==> src/rtl/seg7_pkg.sv <==
// Shared constants for the seven-segment display blocks: digit count,
// special nibble codes, inactive output levels and the segment table.
package seg7_pkg;

    localparam int NUM_DIGITS = 8;

    localparam logic [3:0] NIB_SEP   = 4'hB;
    localparam logic [3:0] NIB_BLANK = 4'hF;

    localparam logic [6:0] SEG_OFF = 7'h7F;
    localparam logic [7:0] AN_OFF  = 8'hFF;

    // Active-low {g,f,e,d,c,b,a} patterns, entry 15 leftmost, entry 0 rightmost.
    // 0xB renders as a dash (separator) and 0xF is fully blank.
    localparam logic [15:0][6:0] SEG_TABLE = {
        7'h7F, 7'h06, 7'h21, 7'h46, 7'h3F, 7'h08, 7'h10, 7'h00,
        7'h78, 7'h02, 7'h12, 7'h19, 7'h30, 7'h24, 7'h79, 7'h40
    };

endpackage

==> src/rtl/seg7_decode.sv <==
// Nibble to active-low seven-segment decoder. Every one of the 16 codes
// has a defined pattern, so the output can never go unknown.
module seg7_decode (
    input  logic [3:0] nib,
    output logic [6:0] seg
);
    import seg7_pkg::*;

    // Table lookup of the segment pattern for the incoming nibble.
    always_comb begin
        seg = SEG_TABLE[nib];
    end

endmodule

==> src/rtl/seg7_scan.sv <==
// Multiplexed 8-digit seven-segment scanner. Steps through the digits one
// slot at a time, blanks all anodes at the start of every slot to stop
// ghosting, latches the display word once per frame so a frame never
// tears, and can blink individual digits at a slow frame-derived rate.
module seg7_scan #(
    parameter int DIV          = 12500,
    parameter int BLANK_CYC    = 250,
    parameter int BLINK_FRAMES = 250
) (
    input  logic        clk,
    input  logic        reset,
    input  logic [31:0] value,
    input  logic [7:0]  dp_mask,
    input  logic [7:0]  blink_mask,
    output logic [7:0]  an,
    output logic [6:0]  seg,
    output logic        dp,
    output logic        frame_tick
);
    import seg7_pkg::*;

    localparam int CW = $clog2(DIV);
    localparam int FW = (BLINK_FRAMES > 1) ? $clog2(BLINK_FRAMES) : 1;
    localparam int IW = $clog2(NUM_DIGITS);

    localparam logic [CW-1:0] CNT_LAST   = CW'(DIV - 1);
    localparam logic [CW-1:0] CNT_ONE    = CW'(32'd1);
    localparam logic [CW-1:0] BLANK_LIM  = CW'(BLANK_CYC);
    localparam logic [FW-1:0] FCNT_LAST  = FW'(BLINK_FRAMES - 1);
    localparam logic [FW-1:0] FCNT_ONE   = FW'(32'd1);
    localparam logic [IW-1:0] IDX_LAST   = IW'(NUM_DIGITS - 1);
    localparam logic [IW-1:0] IDX_ONE    = IW'(32'd1);

    // Scan state
    logic [CW-1:0] cnt_q, cnt_d;
    logic [IW-1:0] idx_q, idx_d;
    logic [FW-1:0] fcnt_q, fcnt_d;
    logic          bph_q, bph_d;

    // Per-frame snapshot of the inputs
    logic [31:0]   snap_val_q, snap_val_d;
    logic [7:0]    snap_dp_q, snap_dp_d;
    logic [7:0]    snap_blink_q, snap_blink_d;

    // Output registers
    logic [7:0]    an_q, an_d;
    logic [6:0]    seg_q, seg_d;
    logic          dp_q, dp_d;
    logic          ft_q, ft_d;

    // Combinational helpers
    logic          frame_start_s;
    logic          slot_end_s;
    logic          frame_end_s;
    logic          blank_s;
    logic          blink_off_s;
    logic [3:0]    nib_s;
    logic [6:0]    dec_seg_s;

    assign frame_start_s = (cnt_q == '0) && (idx_q == '0);
    assign slot_end_s    = (cnt_q == CNT_LAST);
    assign frame_end_s   = slot_end_s && (idx_q == IDX_LAST);
    assign blank_s       = (cnt_q < BLANK_LIM);
    assign blink_off_s   = snap_blink_q[idx_q] & bph_q;
    assign nib_s         = snap_val_q[{idx_q, 2'b00} +: 4];

    seg7_decode u_decode (
        .nib (nib_s),
        .seg (dec_seg_s)
    );

    // Next-state for slot counter, digit index, frame counter and blink phase.
    always_comb begin
        cnt_d  = cnt_q;
        idx_d  = idx_q;
        fcnt_d = fcnt_q;
        bph_d  = bph_q;
        if (slot_end_s) begin
            cnt_d = '0;
            if (idx_q == IDX_LAST) begin
                idx_d = '0;
            end else begin
                idx_d = idx_q + IDX_ONE;
            end
            if (frame_end_s) begin
                if (fcnt_q == FCNT_LAST) begin
                    fcnt_d = '0;
                    bph_d  = ~bph_q;
                end else begin
                    fcnt_d = fcnt_q + FCNT_ONE;
                end
            end else begin
                fcnt_d = fcnt_q;
            end
        end else begin
            cnt_d = cnt_q + CNT_ONE;
        end
    end

    // Latch the display inputs once per frame, on the first cycle of digit 0.
    always_comb begin
        snap_val_d   = snap_val_q;
        snap_dp_d    = snap_dp_q;
        snap_blink_d = snap_blink_q;
        if (frame_start_s) begin
            snap_val_d   = value;
            snap_dp_d    = dp_mask;
            snap_blink_d = blink_mask;
        end else begin
            snap_val_d   = snap_val_q;
            snap_dp_d    = snap_dp_q;
            snap_blink_d = snap_blink_q;
        end
    end

    // Output values for the next cycle: dark during the anti-ghost window,
    // otherwise the current digit, with its segments suppressed while blinking.
    always_comb begin
        an_d  = AN_OFF;
        seg_d = SEG_OFF;
        dp_d  = 1'b1;
        ft_d  = frame_start_s;
        if (blank_s) begin
            an_d  = AN_OFF;
            seg_d = SEG_OFF;
            dp_d  = 1'b1;
        end else begin
            an_d = ~(8'd1 << idx_q);
            if (blink_off_s) begin
                seg_d = SEG_OFF;
                dp_d  = 1'b1;
            end else begin
                seg_d = dec_seg_s;
                dp_d  = ~snap_dp_q[idx_q];
            end
        end
    end

    // Scan state registers.
    always_ff @(posedge clk) begin
        if (reset) begin
            cnt_q  <= '0;
            idx_q  <= '0;
            fcnt_q <= '0;
            bph_q  <= 1'b0;
        end else begin
            cnt_q  <= cnt_d;
            idx_q  <= idx_d;
            fcnt_q <= fcnt_d;
            bph_q  <= bph_d;
        end
    end

    // Snapshot registers.
    always_ff @(posedge clk) begin
        if (reset) begin
            snap_val_q   <= 32'h0000_0000;
            snap_dp_q    <= 8'h00;
            snap_blink_q <= 8'h00;
        end else begin
            snap_val_q   <= snap_val_d;
            snap_dp_q    <= snap_dp_d;
            snap_blink_q <= snap_blink_d;
        end
    end

    // Output registers; reset forces a dark display.
    always_ff @(posedge clk) begin
        if (reset) begin
            an_q  <= AN_OFF;
            seg_q <= SEG_OFF;
            dp_q  <= 1'b1;
            ft_q  <= 1'b0;
        end else begin
            an_q  <= an_d;
            seg_q <= seg_d;
            dp_q  <= dp_d;
            ft_q  <= ft_d;
        end
    end

    assign an         = an_q;
    assign seg        = seg_q;
    assign dp         = dp_q;
    assign frame_tick = ft_q;

endmodule

==> config.mk <==
export PLATFORM = ihp-sg13g2
export DESIGN_NAME = seg7_scan
export DESIGN_NICKNAME = d
export VERILOG_FILES = /design/src/rtl/seg7_pkg.sv /design/src/rtl/seg7_decode.sv /design/src/rtl/seg7_scan.sv
export SDC_FILE = /design/constraint.sdc
export NUM_CORES = 1
export LEC_CHECK = 0
export ABC_CLOCK_PERIOD_IN_PS = 3450
export BUFFER_PORTS_ARGS = -buffer_cell sg13g2_buf_1
export CAP_MARGIN = 40
export CORE_AREA = 20 20 137 140
export CTS_CLUSTER_DIAMETER = 60
export DETAILED_ROUTE_END_ITERATION = 8
export DIE_AREA = 0 0 157 160
export PLACE_DENSITY_LB_ADDON = 0.1
export SLEW_MARGIN = 20
export SYNTH_ARGS = -nofsm -noshare
export SYNTH_HDL_FRONTEND = slang
export SYNTH_SLANG_ARGS = --single-unit
==> constraint.sdc <==
create_clock -name clk -period 3.45 [get_ports clk]
set_input_delay 0.1725 -clock clk [delete_from_list [all_inputs] [get_ports clk]]
set_output_delay 0.1725 -clock clk [all_outputs]
set_load 0.02 [all_outputs]
Word-level counts from Yosys, hierarchy flattened
Memory sizes are Yosys's and may differ from the RTL's. A register that Yosys moved wholly into a read port is not among the register bits.
Cells that the tools add are included.
- register bits: 84
- memories kept: 1
- bits in read-only memories: 112
- bits in latches: 0
- input port bits: 50
- bits in writable memories: 0
- logic and storage cells: 40
- memory list (name ; words ; width ; rd ports ; clocked after Yosys merged registers in ; wr ports ; RTL line ; text):
    (no name shown) ; 16 ; 7 ; 1 ; 1 ; 0 ; seg7_decode.sv:11 ; seg = SEG_TABLE[nib];
- add/sub/neg operators: 3
- multiply operators: 0
- muxes and demuxes: 6
- reduce and logical (&&, ||, !) cells: 9
- eq/ne operators: 3
- bitwise operators: 4
- divide/modulo/power cells: 0
- order comparisons: 2
- shift operators: 2
- operators by type and width (operator ; number):
    $shiftx A32 B6 Y4 ; 1
    $add A14 B1 Y14 const B ; 1
    $eq A14 B14 Y1 const B ; 1
    $logic_not A14 Y1 ; 1
    $lt A14 B8 Y1 const B ; 1
    $add A8 B1 Y8 const B ; 1
    $eq A8 B8 Y1 const B ; 1
    $mux W8 ; 1
    $not A8 Y8 ; 1
    $shl A1 B3 Y8 const A ; 1
    $bmux W1 S3 ; 2
    $lt A3 B4 Y1 const B ; 1
    $reduce_or A2 Y1 ; 2
    $add A3 B1 Y3 const B ; 1
    $eq A3 B3 Y1 const B ; 1
    $logic_not A3 Y1 ; 1
    $mux W3 ; 1
    $reduce_and A3 Y1 ; 1
    $reduce_or A3 Y1 ; 1
    $logic_and A1 B1 Y1 ; 2
    $mux W1 ; 2
    $not A1 Y1 ; 2
    $reduce_and A2 Y1 ; 1
    $and A1 B1 Y1 ; 1

Logic depth before layout (Yosys ltp)
Gate-level depths: netlist of run 1.
- word-level depth: 4
- depth in mapped cells: 9

Cells and area by module
From an unflattened synthesis of run 1, not the netlist that was laid out.
- cell total of the unflattened synthesis: 450
- area total of the unflattened synthesis: 8195.6 um2
- by module, submodules not included (module ; sequential area each (um2) ; area an instance (um2) ; cells an instance ; times used):
    seg7_scan ; 4458.0 ; 7841.8 ; 418 ; 1
    seg7_decode ; 0.0 ; 353.8 ; 32 ; 1

Worst setup path before layout of run 1
Ideal clock, no wire load.
- path type: register to register
- start: register cnt_q[9]
- end: register fcnt_q[4]
- clock period less this slack: 1348 ps
- arrival time: 1223 ps
- stages on the path, launching flop included: 8
- setup time: 125 ps
- required time: 3325 ps
- slack: 2102 ps
- buffers on the path: 2
- cell sequence: dfrbpq_1 -> or4_1 -> nor4_2 -> nand4_1 -> buf_4 -> buf_16 -> or4_1 -> a21oi_2
- cells in the longest elaborated chain, start to end: 3
- ends and longest elaborated chain (what ; RTL line ; text):
    start, declared ; seg7_scan.sv:35 ; logic [CW-1:0] cnt_q, cnt_d;
    start signal, assigned ; seg7_scan.sv:147 ; cnt_q <= cnt_d;
    $eq A14 B14 Y1 * ; seg7_scan.sv:61 ; assign slot_end_s = (cnt_q == CNT_LAST);
    $logic_and A1 B1 Y1 ; seg7_scan.sv:62 ; assign frame_end_s = slot_end_s && (idx_q == IDX_LAST);
    $reduce_and A2 Y1 (no line) * ; n/a ;
    end signal, assigned ; seg7_scan.sv:149 ; fcnt_q <= fcnt_d;
    end, declared ; seg7_scan.sv:37 ; logic [FW-1:0] fcnt_q, fcnt_d;
Every way passes the cells marked *; elsewhere a longest branch is shown, timed or not.
A chain may end at the register's enable or synchronous reset.

Worst setup path in the final report of run 1
- start: register idx_q[1]
- end: register seg_q[3] (netlist: seg[3])
- cells in the longest elaborated chain, start to end: 4
- elaborated cells on any way between the ends: 5
- those cells by class: 1 x shift; 2 x mux; 1 x bitwise; 1 x reduce/logical
- ends and longest elaborated chain (what ; RTL line ; text):
    start, declared ; seg7_scan.sv:36 ; logic [IW-1:0] idx_q, idx_d;
    start signal, assigned ; seg7_scan.sv:148 ; idx_q <= idx_d;
    $bmux W1 S3 ; seg7_scan.sv:64 ; assign blink_off_s = snap_blink_q[idx_q] & bph_q;
    $mux W1 (not written as such) ; seg7_scan.sv:64 ;
    $and A1 B1 Y1 ; seg7_scan.sv:64 ;
    $reduce_or A3 Y1 (no line) ; n/a ;
    end, declared ; seg7_scan.sv:47 ; logic [6:0] seg_q, seg_d;
Several ways; a longest one is shown, not always the timed one. The select of a mux whose other input is x is not followed.

==> summary.md, run 1 <==
| Metric | Value |
|---|---|
| Worst-path clk slew | roughly 0.040 ns |
| Hpwl dp | 10.9 mm |
| Vias per cell | 5.38 |
| VDD IR max | ~3900 uV |
| Combinational family with the most area after synthesis | simple AND/OR/NAND/NOR gates |
| Vias in the first global route | 3793 |
| Pins over their fanout limit | 1 |
| GRT overflow | 0 |
| Initial Utilization | 0.608 |
| Leak | ~270 nW |
| H-tree Lvls | 4 |
| Gpl congestion | 0.529 |
| Synth Cell Area | 8310 um^2 |
| Maxcap violations | 0 |
| Largest net degree at the start of global routing | 17 |
| Placement Cell Area | 9250 um^2 |
| Root buffer cell | buf_4 |
| Setup crit end kind | flop |
| DIE HEIGHT | 160 um |
| Setup TNS | 0 ns |
| Die area | 25100 um^2 |
| Final Hold Fails | 0 |
| Yosys reg bits | just over 90 |
| Synth top area share | 0.537 |
| ANT cells | 0 |
| Via count | 3699 |
| Gate Count Post-Synth | 482 |
| Post-Syn Area per Cell | 17.2 um^2 |
| DRC Markers | 0 |
| Fillers | 615 |
| Post-CTS sizing | 0 |
| Antenna-violating nets left | 0 |
| Slew Limit Fails | 0 |
| CTS Buf Count | 17 |
| Yosys cell types | 36 |
| Detailed Route WL | between 10 and 15 mm |
| Kind of critical path | reg -> reg |
| First-pass GRT wire length | 22.9 mm |
| Sequential cell area | 4460 um^2 |
| Drt wl/cell | around 21 um |
| Proportion of layout cells with a drive suffix above 1 | 0.0378 |
| Final setup fails | 0 |
| Number of I/O pins | 67 |
| Nets | 734 |
| Drt pass-1 iters | 4 |
| GRT Resource Usage Total | 0.0794 |
| Ranking of synthesized cells by area | dfrbpq_1 54%, nand2_1 10%, a21oi_1 6.9%, mux4_1 3.7%, nor2_1 3.6% |
| Initial antenna violation count | 0 |
| Die Span X | around 160 um |
| CTS Sinks | 91 |
| RSZ-0062 raised after global routing | false |
| P&R area growth vs syn | 22.7% |
| Worst Path Required | 3.66 ns |
| Port Buffers | 66 |
| XOR/XNOR Fraction of Synth Area | 0.0332 |
| Hold_ws | 0.00612 ns |
| Hold/Removal Path Class | in -> reg |
| Post-synthesis mux area share | 0.0520 |
| Simple-gate share of the synthesized area | 0.223 |
| Top_reg_cell synth | dfrbpq_1 |
| Measured slew at the worst slew-check pin | 0.366 ns |
| Sequential cell area fraction in the yosys report | 0.537 |
| WP data arrival | 2.04 ns |
| Synth warn | 1 |
| DR iter-0 viols | ~150 |
| Minimum clock period | about 1.8 ns |
| Skew final | 0.00294 ns |
| Startpoint class of the critical path | flop |
| Outcome | complete, but fails checks |
| Latest clock arrival within the worst-skew pair | 0.34 ns |
| Pwr per Cell Area | between 200 and 250 nW/um^2 |
| Power consumption | 2.28 mW |
| Max-slew headroom | 0.854 |
| Period utilisation layout | 0.531 |
| CTS Buffer Depth | 2 |
| # Taps | 0 |
| Core outline area | around 14000 um^2 |
| Crit Path Max Fanout | 8 |
| Area leader, netlist | dfrbpq_1 |
| Finished Cell Area | 10200 um^2 |
| Multi-input gate area | about 3400 um^2 |
| Fmax | 545 MHz |
| CTS tree | done |
| Cell row count | 31 |
| Compound-Gate Fraction of Synth Area | 0.0970 |
| Violated checks | max-fanout violations |
critical path: stages (launching register included):
cell and delay [ns]:
dfrbpq_1 0.23, buf_1 0.26, buf_1 0.28, mux4_1 0.29, mux2_1 0.21, inv_1 0.14, nor3_1 0.09, o21ai_1 0.11
nand3_1 0.09
cells by family (layout without fill, tap and decap cells):
group | after synthesis | in the layout
AO/OA/AOI/OAI | 86 | 86
XOR/XNOR | 19 | 19
buffers and inverters | 47 | 162
flip-flops | 91 | 91
multiplexers | 15 | 15
other | 1 | 91
AND/OR/NAND/NOR | 223 | 223
timing repair:
item / in CTS / in global routing
endpoints found under the hold margin: 25 / 7
hold buffers: 25 / 7
setup buffers: 0 / 0
power breakdown:
group,switching (mW),internal (mW)
combinational,0.104,0.0773
clock,0.256,0.354
sequential,0.0195,1.47
total,0.379,1.90
cell type report:
class / count / share of cell area
Multi-Input combinational cell: 343 / 0.330
Clock buffer: 17 / 0.0385
Sequential cell: 91 / 0.437
Tie cell: 91 / 0.0648
Inverter: 10 / 0.00534
Timing Repair Buffer: 130 / 0.121
Clock inverter: 5 / 0.00267
through the flow:
step / std cells / util / worst slack [ns]
global placement: 633 / 0.677 / 1.66
CTS: 680 / 0.737 / 1.62
detailed placement: 633 / 0.677 / 1.63
finish: 687 / 0.746 / 1.62
global route: 687 / 0.746 / 1.46
floorplan: 572 / - / 2.10
routing by layer:
layer	up-vias	wire [um]	track usage	part of all wire
Metal2	1609	8110	0.207	0.56
Metal4	2	417	0.00304	0.029
Metal3	69	5870	0.117	0.41
Metal5	-	2	0	0.00014
Metal1	2019	-	-	-
layout by cell type, fill, tap and decap left out, drive strengths merged:
| master | instances |
|---|---|
| a21o | 2 |
| a21oi | 66 |
| a22oi | 1 |
| and2 | 2 |
| and3 | 4 |
| and4 | 1 |
| buf | 115 |
| dfrbpq | 91 |
| dlygate4sd3 | 32 |
| inv | 15 |
| mux2 | 7 |
| mux4 | 8 |
| nand2 | 119 |
| nand2b | 4 |
| nand3 | 12 |
| nand3b | 3 |
| nand4 | 5 |
| nor2 | 43 |
| nor2b | 5 |
| nor3 | 9 |
| nor4 | 7 |
| o21ai | 17 |
| or2 | 1 |
| or3 | 4 |
| or4 | 4 |
| tiehi | 91 |
| xnor2 | 12 |
| xor2 | 7 |
worst paths after layout:
kind | startpoint | depth (start not counted) | endpoint | slack (ns)
max | idx_q[1] | 8 | seg[3] | 1.62
min | dp_mask[6] | 3 | snap_dp_q[6] | 0.006
max reg2reg | idx_q[1] | 8 | seg[3] | 1.62
min reg2reg | snap_val_q[21] | 2 | snap_val_q[21] | 0.30
cell usage after synthesis (6+ instances only):
| cell type | n |
|---|---|
| a21oi_1 | 63 |
| buf_1 | 17 |
| buf_2 | 9 |
| buf_4 | 6 |
| dfrbpq_1 | 91 |
| inv_1 | 10 |
| mux2_1 | 7 |
| mux4_1 | 8 |
| nand2_1 | 119 |
| nand3_1 | 12 |
| nor2_1 | 41 |
| nor3_1 | 9 |
| o21ai_1 | 17 |
| xnor2_1 | 12 |
| xor2_1 | 7 |
sequential cells by signal, indices dropped and copies added, names as in the netlist:
| signal | count |
|---|---|
| idx_q | 3 |
| dp | 1 |
| seg | 7 |
| bph_q | 1 |
| snap_val_q | 32 |
| snap_dp_q | 8 |
| fcnt_q | 8 |
| snap_blink_q | 8 |
| cnt_q | 14 |
| frame_tick | 1 |
| an | 8 |
Power figures use the tool's default switching activity.
==> run 2, diff against run 1 <==
--- a/config.mk
+++ b/config.mk
@@ -5,13 +5,14 @@
 export SDC_FILE = /design/constraint.sdc
 export NUM_CORES = 1
 export LEC_CHECK = 0
-export ABC_CLOCK_PERIOD_IN_PS = 3450
+export ABC_AREA = 1
+export ABC_CLOCK_PERIOD_IN_PS = 1760
 export BUFFER_PORTS_ARGS = -buffer_cell sg13g2_buf_1
 export CAP_MARGIN = 40
-export CORE_AREA = 20 20 137 140
+export CORE_AREA = 20 20 143 146
 export CTS_CLUSTER_DIAMETER = 60
 export DETAILED_ROUTE_END_ITERATION = 8
-export DIE_AREA = 0 0 157 160
+export DIE_AREA = 0 0 163 166
 export PLACE_DENSITY_LB_ADDON = 0.1
 export SLEW_MARGIN = 20
 export SYNTH_ARGS = -nofsm -noshare
==> constraint.sdc (replaced) <==
create_clock -name clk -period 1.76 [get_ports clk]
set_input_delay 0.088 -clock clk [delete_from_list [all_inputs] [get_ports clk]]
set_output_delay 0.088 -clock clk [all_outputs]
set_load 0.02 [all_outputs]
==> summary.md, run 2 <==
| Metric | Value |
|---|---|
| Synth Cell Area | 8540 um^2 |
| WP buf/inv | 4 |
| Core outline area | between 10000 and 15000 um^2 |
| Combinational family with the most area after synthesis | simple AND/OR/NAND/NOR gates |
| Most common cell in the netlist | dfrbpq_1 |
| Antenna-violating nets left | 0 |
| Slew Limit Fails | 0 |
| Synth warn | 1 |
| Commonest cells in the netlist | 91 x dfrbpq_1, 85 x nand2_1, 71 x inv_1 |
| Root buffer cell | buf_4 |
| Worst Path Required | 1.97 ns |
| Largest net degree at the start of global routing | 17 |
| Pre-CTS setup slack | 0.178 ns |
| # Taps | 0 |
| Setup ws final | roughly 0.22 ns |
| Via count | 4122 |
| Minimum clock period | 1.54 ns |
| Crit-path max cell delay | 0.24 ns |
| XOR/XNOR Fraction of Synth Area | 0.00510 |
| Setup TNS | 0 ns |
| DRC Markers | 0 |
| GRT Resource Usage Total | 0.0820 |
| Seq pwr share | 0.646 |
| Number of flip-flops in the largest register | 32 |
| Setup crit end kind | flop |
| Top_reg_cell synth | dfrbpq_1 |
| Number of I/O pins | 67 |
| FF-to-FF path depth | 13 |
| Reg2reg start | idx_q[1] |
| ANT cells | 0 |
| DR iter-0 viols | 240 |
| DRT Metal2 WL | 9.13 mm |
| Area leader, netlist | dfrbpq_1 |
| Biggest registers after layout | snap_val_q (32), cnt_q (14) |
| CP top delay family | simple AND/OR/NAND/NOR gates |
| Metal4 wire length | 613 um |
| Gpl congestion | about 0.51 |
| Net switching power | 783 uW |
| Placement Cell Area | between 9000 and 10000 um^2 |
| Vias per cell | between 5 and 6 |
| Cell row count | 32 |
| CTS Buf Count | 17 |
| Final setup fails | 0 |
| VDD IR max | around 14000 uV |
| R2R setup slack | about 0.22 ns |
| Finished Cell Area | ~11000 um^2 |
| Ranking of synthesized cells by area | dfrbpq_1 52%, nand2_1 7.2%, a21oi_1 6.6%, o21ai_1 6.2%, inv_1 4.5% |
| Drt wl/cell | between 20 and 25 um |
| Proportion of layout cells with a drive suffix above 1 | 0.0628 |
| Internal power | 3.79 mW |
| Pwr per Cell Area | ~430 nW/um^2 |
| H-tree Lvls | 4 |
| Simple-gate share of the synthesized area | 0.220 |
| Startpoint class of the critical path | flop |
| Die Span X | ~160 um |
| Post-Syn Area per Cell | 15.5 um^2 |
| CP max-delay cell | dfrbpq_1 |
| Worst R2R End | seg[6] |
| Initial antenna violation count | 0 |
| Most common cell on crit path | nand2_1 |
| Skew final | 0.00536 ns |
| Max-slew headroom | 0.874 |
| Metal3 WL | 6.38 mm |
| Destination of the worst hold path | snap_val_q[13] |
| Initial Utilization | 0.577 |
| Post-synthesis mux area share | 0 |
| Switch share | 0.171 |
| Fmax | roughly 650 MHz |
| Yosys cell types | 29 |
| Die area | 27100 um^2 |
| CTS Buffer Depth | 2 |
| Latest clock arrival within the worst-skew pair | 0.34 ns |
| GRT overflow | 0 |
| Yosys reg bits | 91 |
| Final Hold Fails | 0 |
| Port Buffers | 66 |
| Power share of the clock group | 0.261 |
| First-pass GRT wire length | 25.6 mm |
| DIE HEIGHT | 166 um |
| Period utilisation layout | 0.875 |
| Measured slew at the worst slew-check pin | 0.316 ns |
| Most flop-heavy register | snap_val_q |
| Drt pass-1 iters | 4 |
| Hold depth | 3 |
| Compound-Gate Fraction of Synth Area | 0.140 |
| Outcome | complete, but fails checks |
| Kind of critical path | reg -> reg |
| Maxcap violations | 0 |
| Gate power share | 0.093 |
| RSZ-0062 raised after global routing | false |
| Vias in the first global route | about 4.2k |
| CTS Sinks | approximately 90 |
| Commonest non-fill, non-tap cells in the layout | 101 x buf_1, 91 x dfrbpq_1, 91 x tiehi |
| Crit Path Max Fanout | 8 |
| Most common cell after layout, fill and taps aside | buf_1 |
| Synth top area share | 0.522 |
| Pins over their fanout limit | 1 |
| Sequential cell area fraction in the yosys report | 0.522 |
| Fillers | 714 |
| P&R area growth vs syn | 25.5% |
| Hold Startpoint | value[13] |
| Nets | 843 |
| Worst-path clk slew | 0.04 ns |
| Top Metal Used | Metal4 |
| Violated checks | max-fanout violations |
| Gate Count Post-Synth | between 500 and 600 |
| Hold/Removal Path Class | in -> reg |
| CTS tree | done |
| Detailed Route WL | around 16 mm |
| WP data arrival | roughly 1.8 ns |
| Worst path cell trace | buf_2 > nand2_1 > inv_1 > buf_1 > nand2_1 > nand3_1 > nor2_1 > a21oi_2 > nor2_2 > inv_1 > nand2_1 > nand2_1 > nand3_1 |
| Hpwl dp | 12.2 mm |
| Leak | 313 nW |
==> run 2: changes by cell type after synthesis, moves of 10 or more <==
cell / change
nand3_1: +18
o21ai_1: +41
xnor2_1: -11
nand2_1: -34
inv_1: +61
buf_1: -10
nor3_1: +14
==> run 2: stage by stage <==
stage               hold WS [ns]  std cells  power (mW)  utilization
finish                    0.0131        796        4.57        0.724
global route             0.00676        796        4.74        0.724
CTS                      0.00317        792        4.59        0.721
detailed placement         0.278        724        3.33        0.642
global placement           0.273        723        3.31        0.641
floorplan                  0.229        642        3.26            -
==> run 2: routing by layer <==
metal   global-route usage  vias up
Metal4             0.00346        0
Metal1                   -     2273
Metal3               0.118      101
Metal5                   0        -
Metal2               0.218     1748
==> run 2: worst max-delay path by stage <==
stage                     cells past startpoint       from  slack (ns)              to
after detailed placement                      9  cnt_q[10]        0.18    snap_dp_q[4]
after CTS                                     9   idx_q[0]        0.17    snap_dp_q[4]
final                                        13   idx_q[1]        0.22          seg[6]
after global routing                         13   idx_q[1]        0.01          seg[6]
after floorplan                              10   idx_q[1]        0.54  snap_val_q[10]
after global placement                        8   idx_q[0]        0.29    snap_dp_q[5]
==> run 2: final cells by class <==
type	instances	area, um^2	area share
tie	91	660	0.0616
clock buffer	17	392	0.0366
timing repair buffer	158	1630	0.152
clock inverter	5	27.2	0.00254
inverter	77	430	0.0401
sequential	91	4460	0.416
multi-input combinational	357	3120	0.291
==> run 2: cell families (layout without fill, tap and decap cells) <==
family	count (synthesis)	in the layout
AO/OA/AOI/OAI	128	128
XOR/XNOR	3	3
buffers and inverters	103	257
flip-flops	91	91
other	1	91
AND/OR/NAND/NOR	226	226
==> run 2: repair_timing <==
item	CTS	global route
hold buffers	46	1
resized for setup	0	1
setup buffers	0	3
endpoints found under the hold margin	46	1
setup endpoints to repair	0	4
==> run 2: worst register-to-register path: cells and delay by family, from the launching register on <==
kind	cells	stage delay, ns
flip-flops	1	0.24
AND/OR/NAND/NOR	8	0.51
buffers and inverters	4	0.49
AO/OA/AOI/OAI	1	0.16
==> run 2: power by group through the flow <==
stage,sequential [mW],combinational [mW],clock (mW)
4_1_cts,2.95,0.408,1.23
3_5_place_dp,2.98,0.343,0
6_report,2.95,0.426,1.19
5_1_grt,2.96,0.477,1.30
3_3_place_gp,2.98,0.331,0
2_1_floorplan,2.96,0.303,0
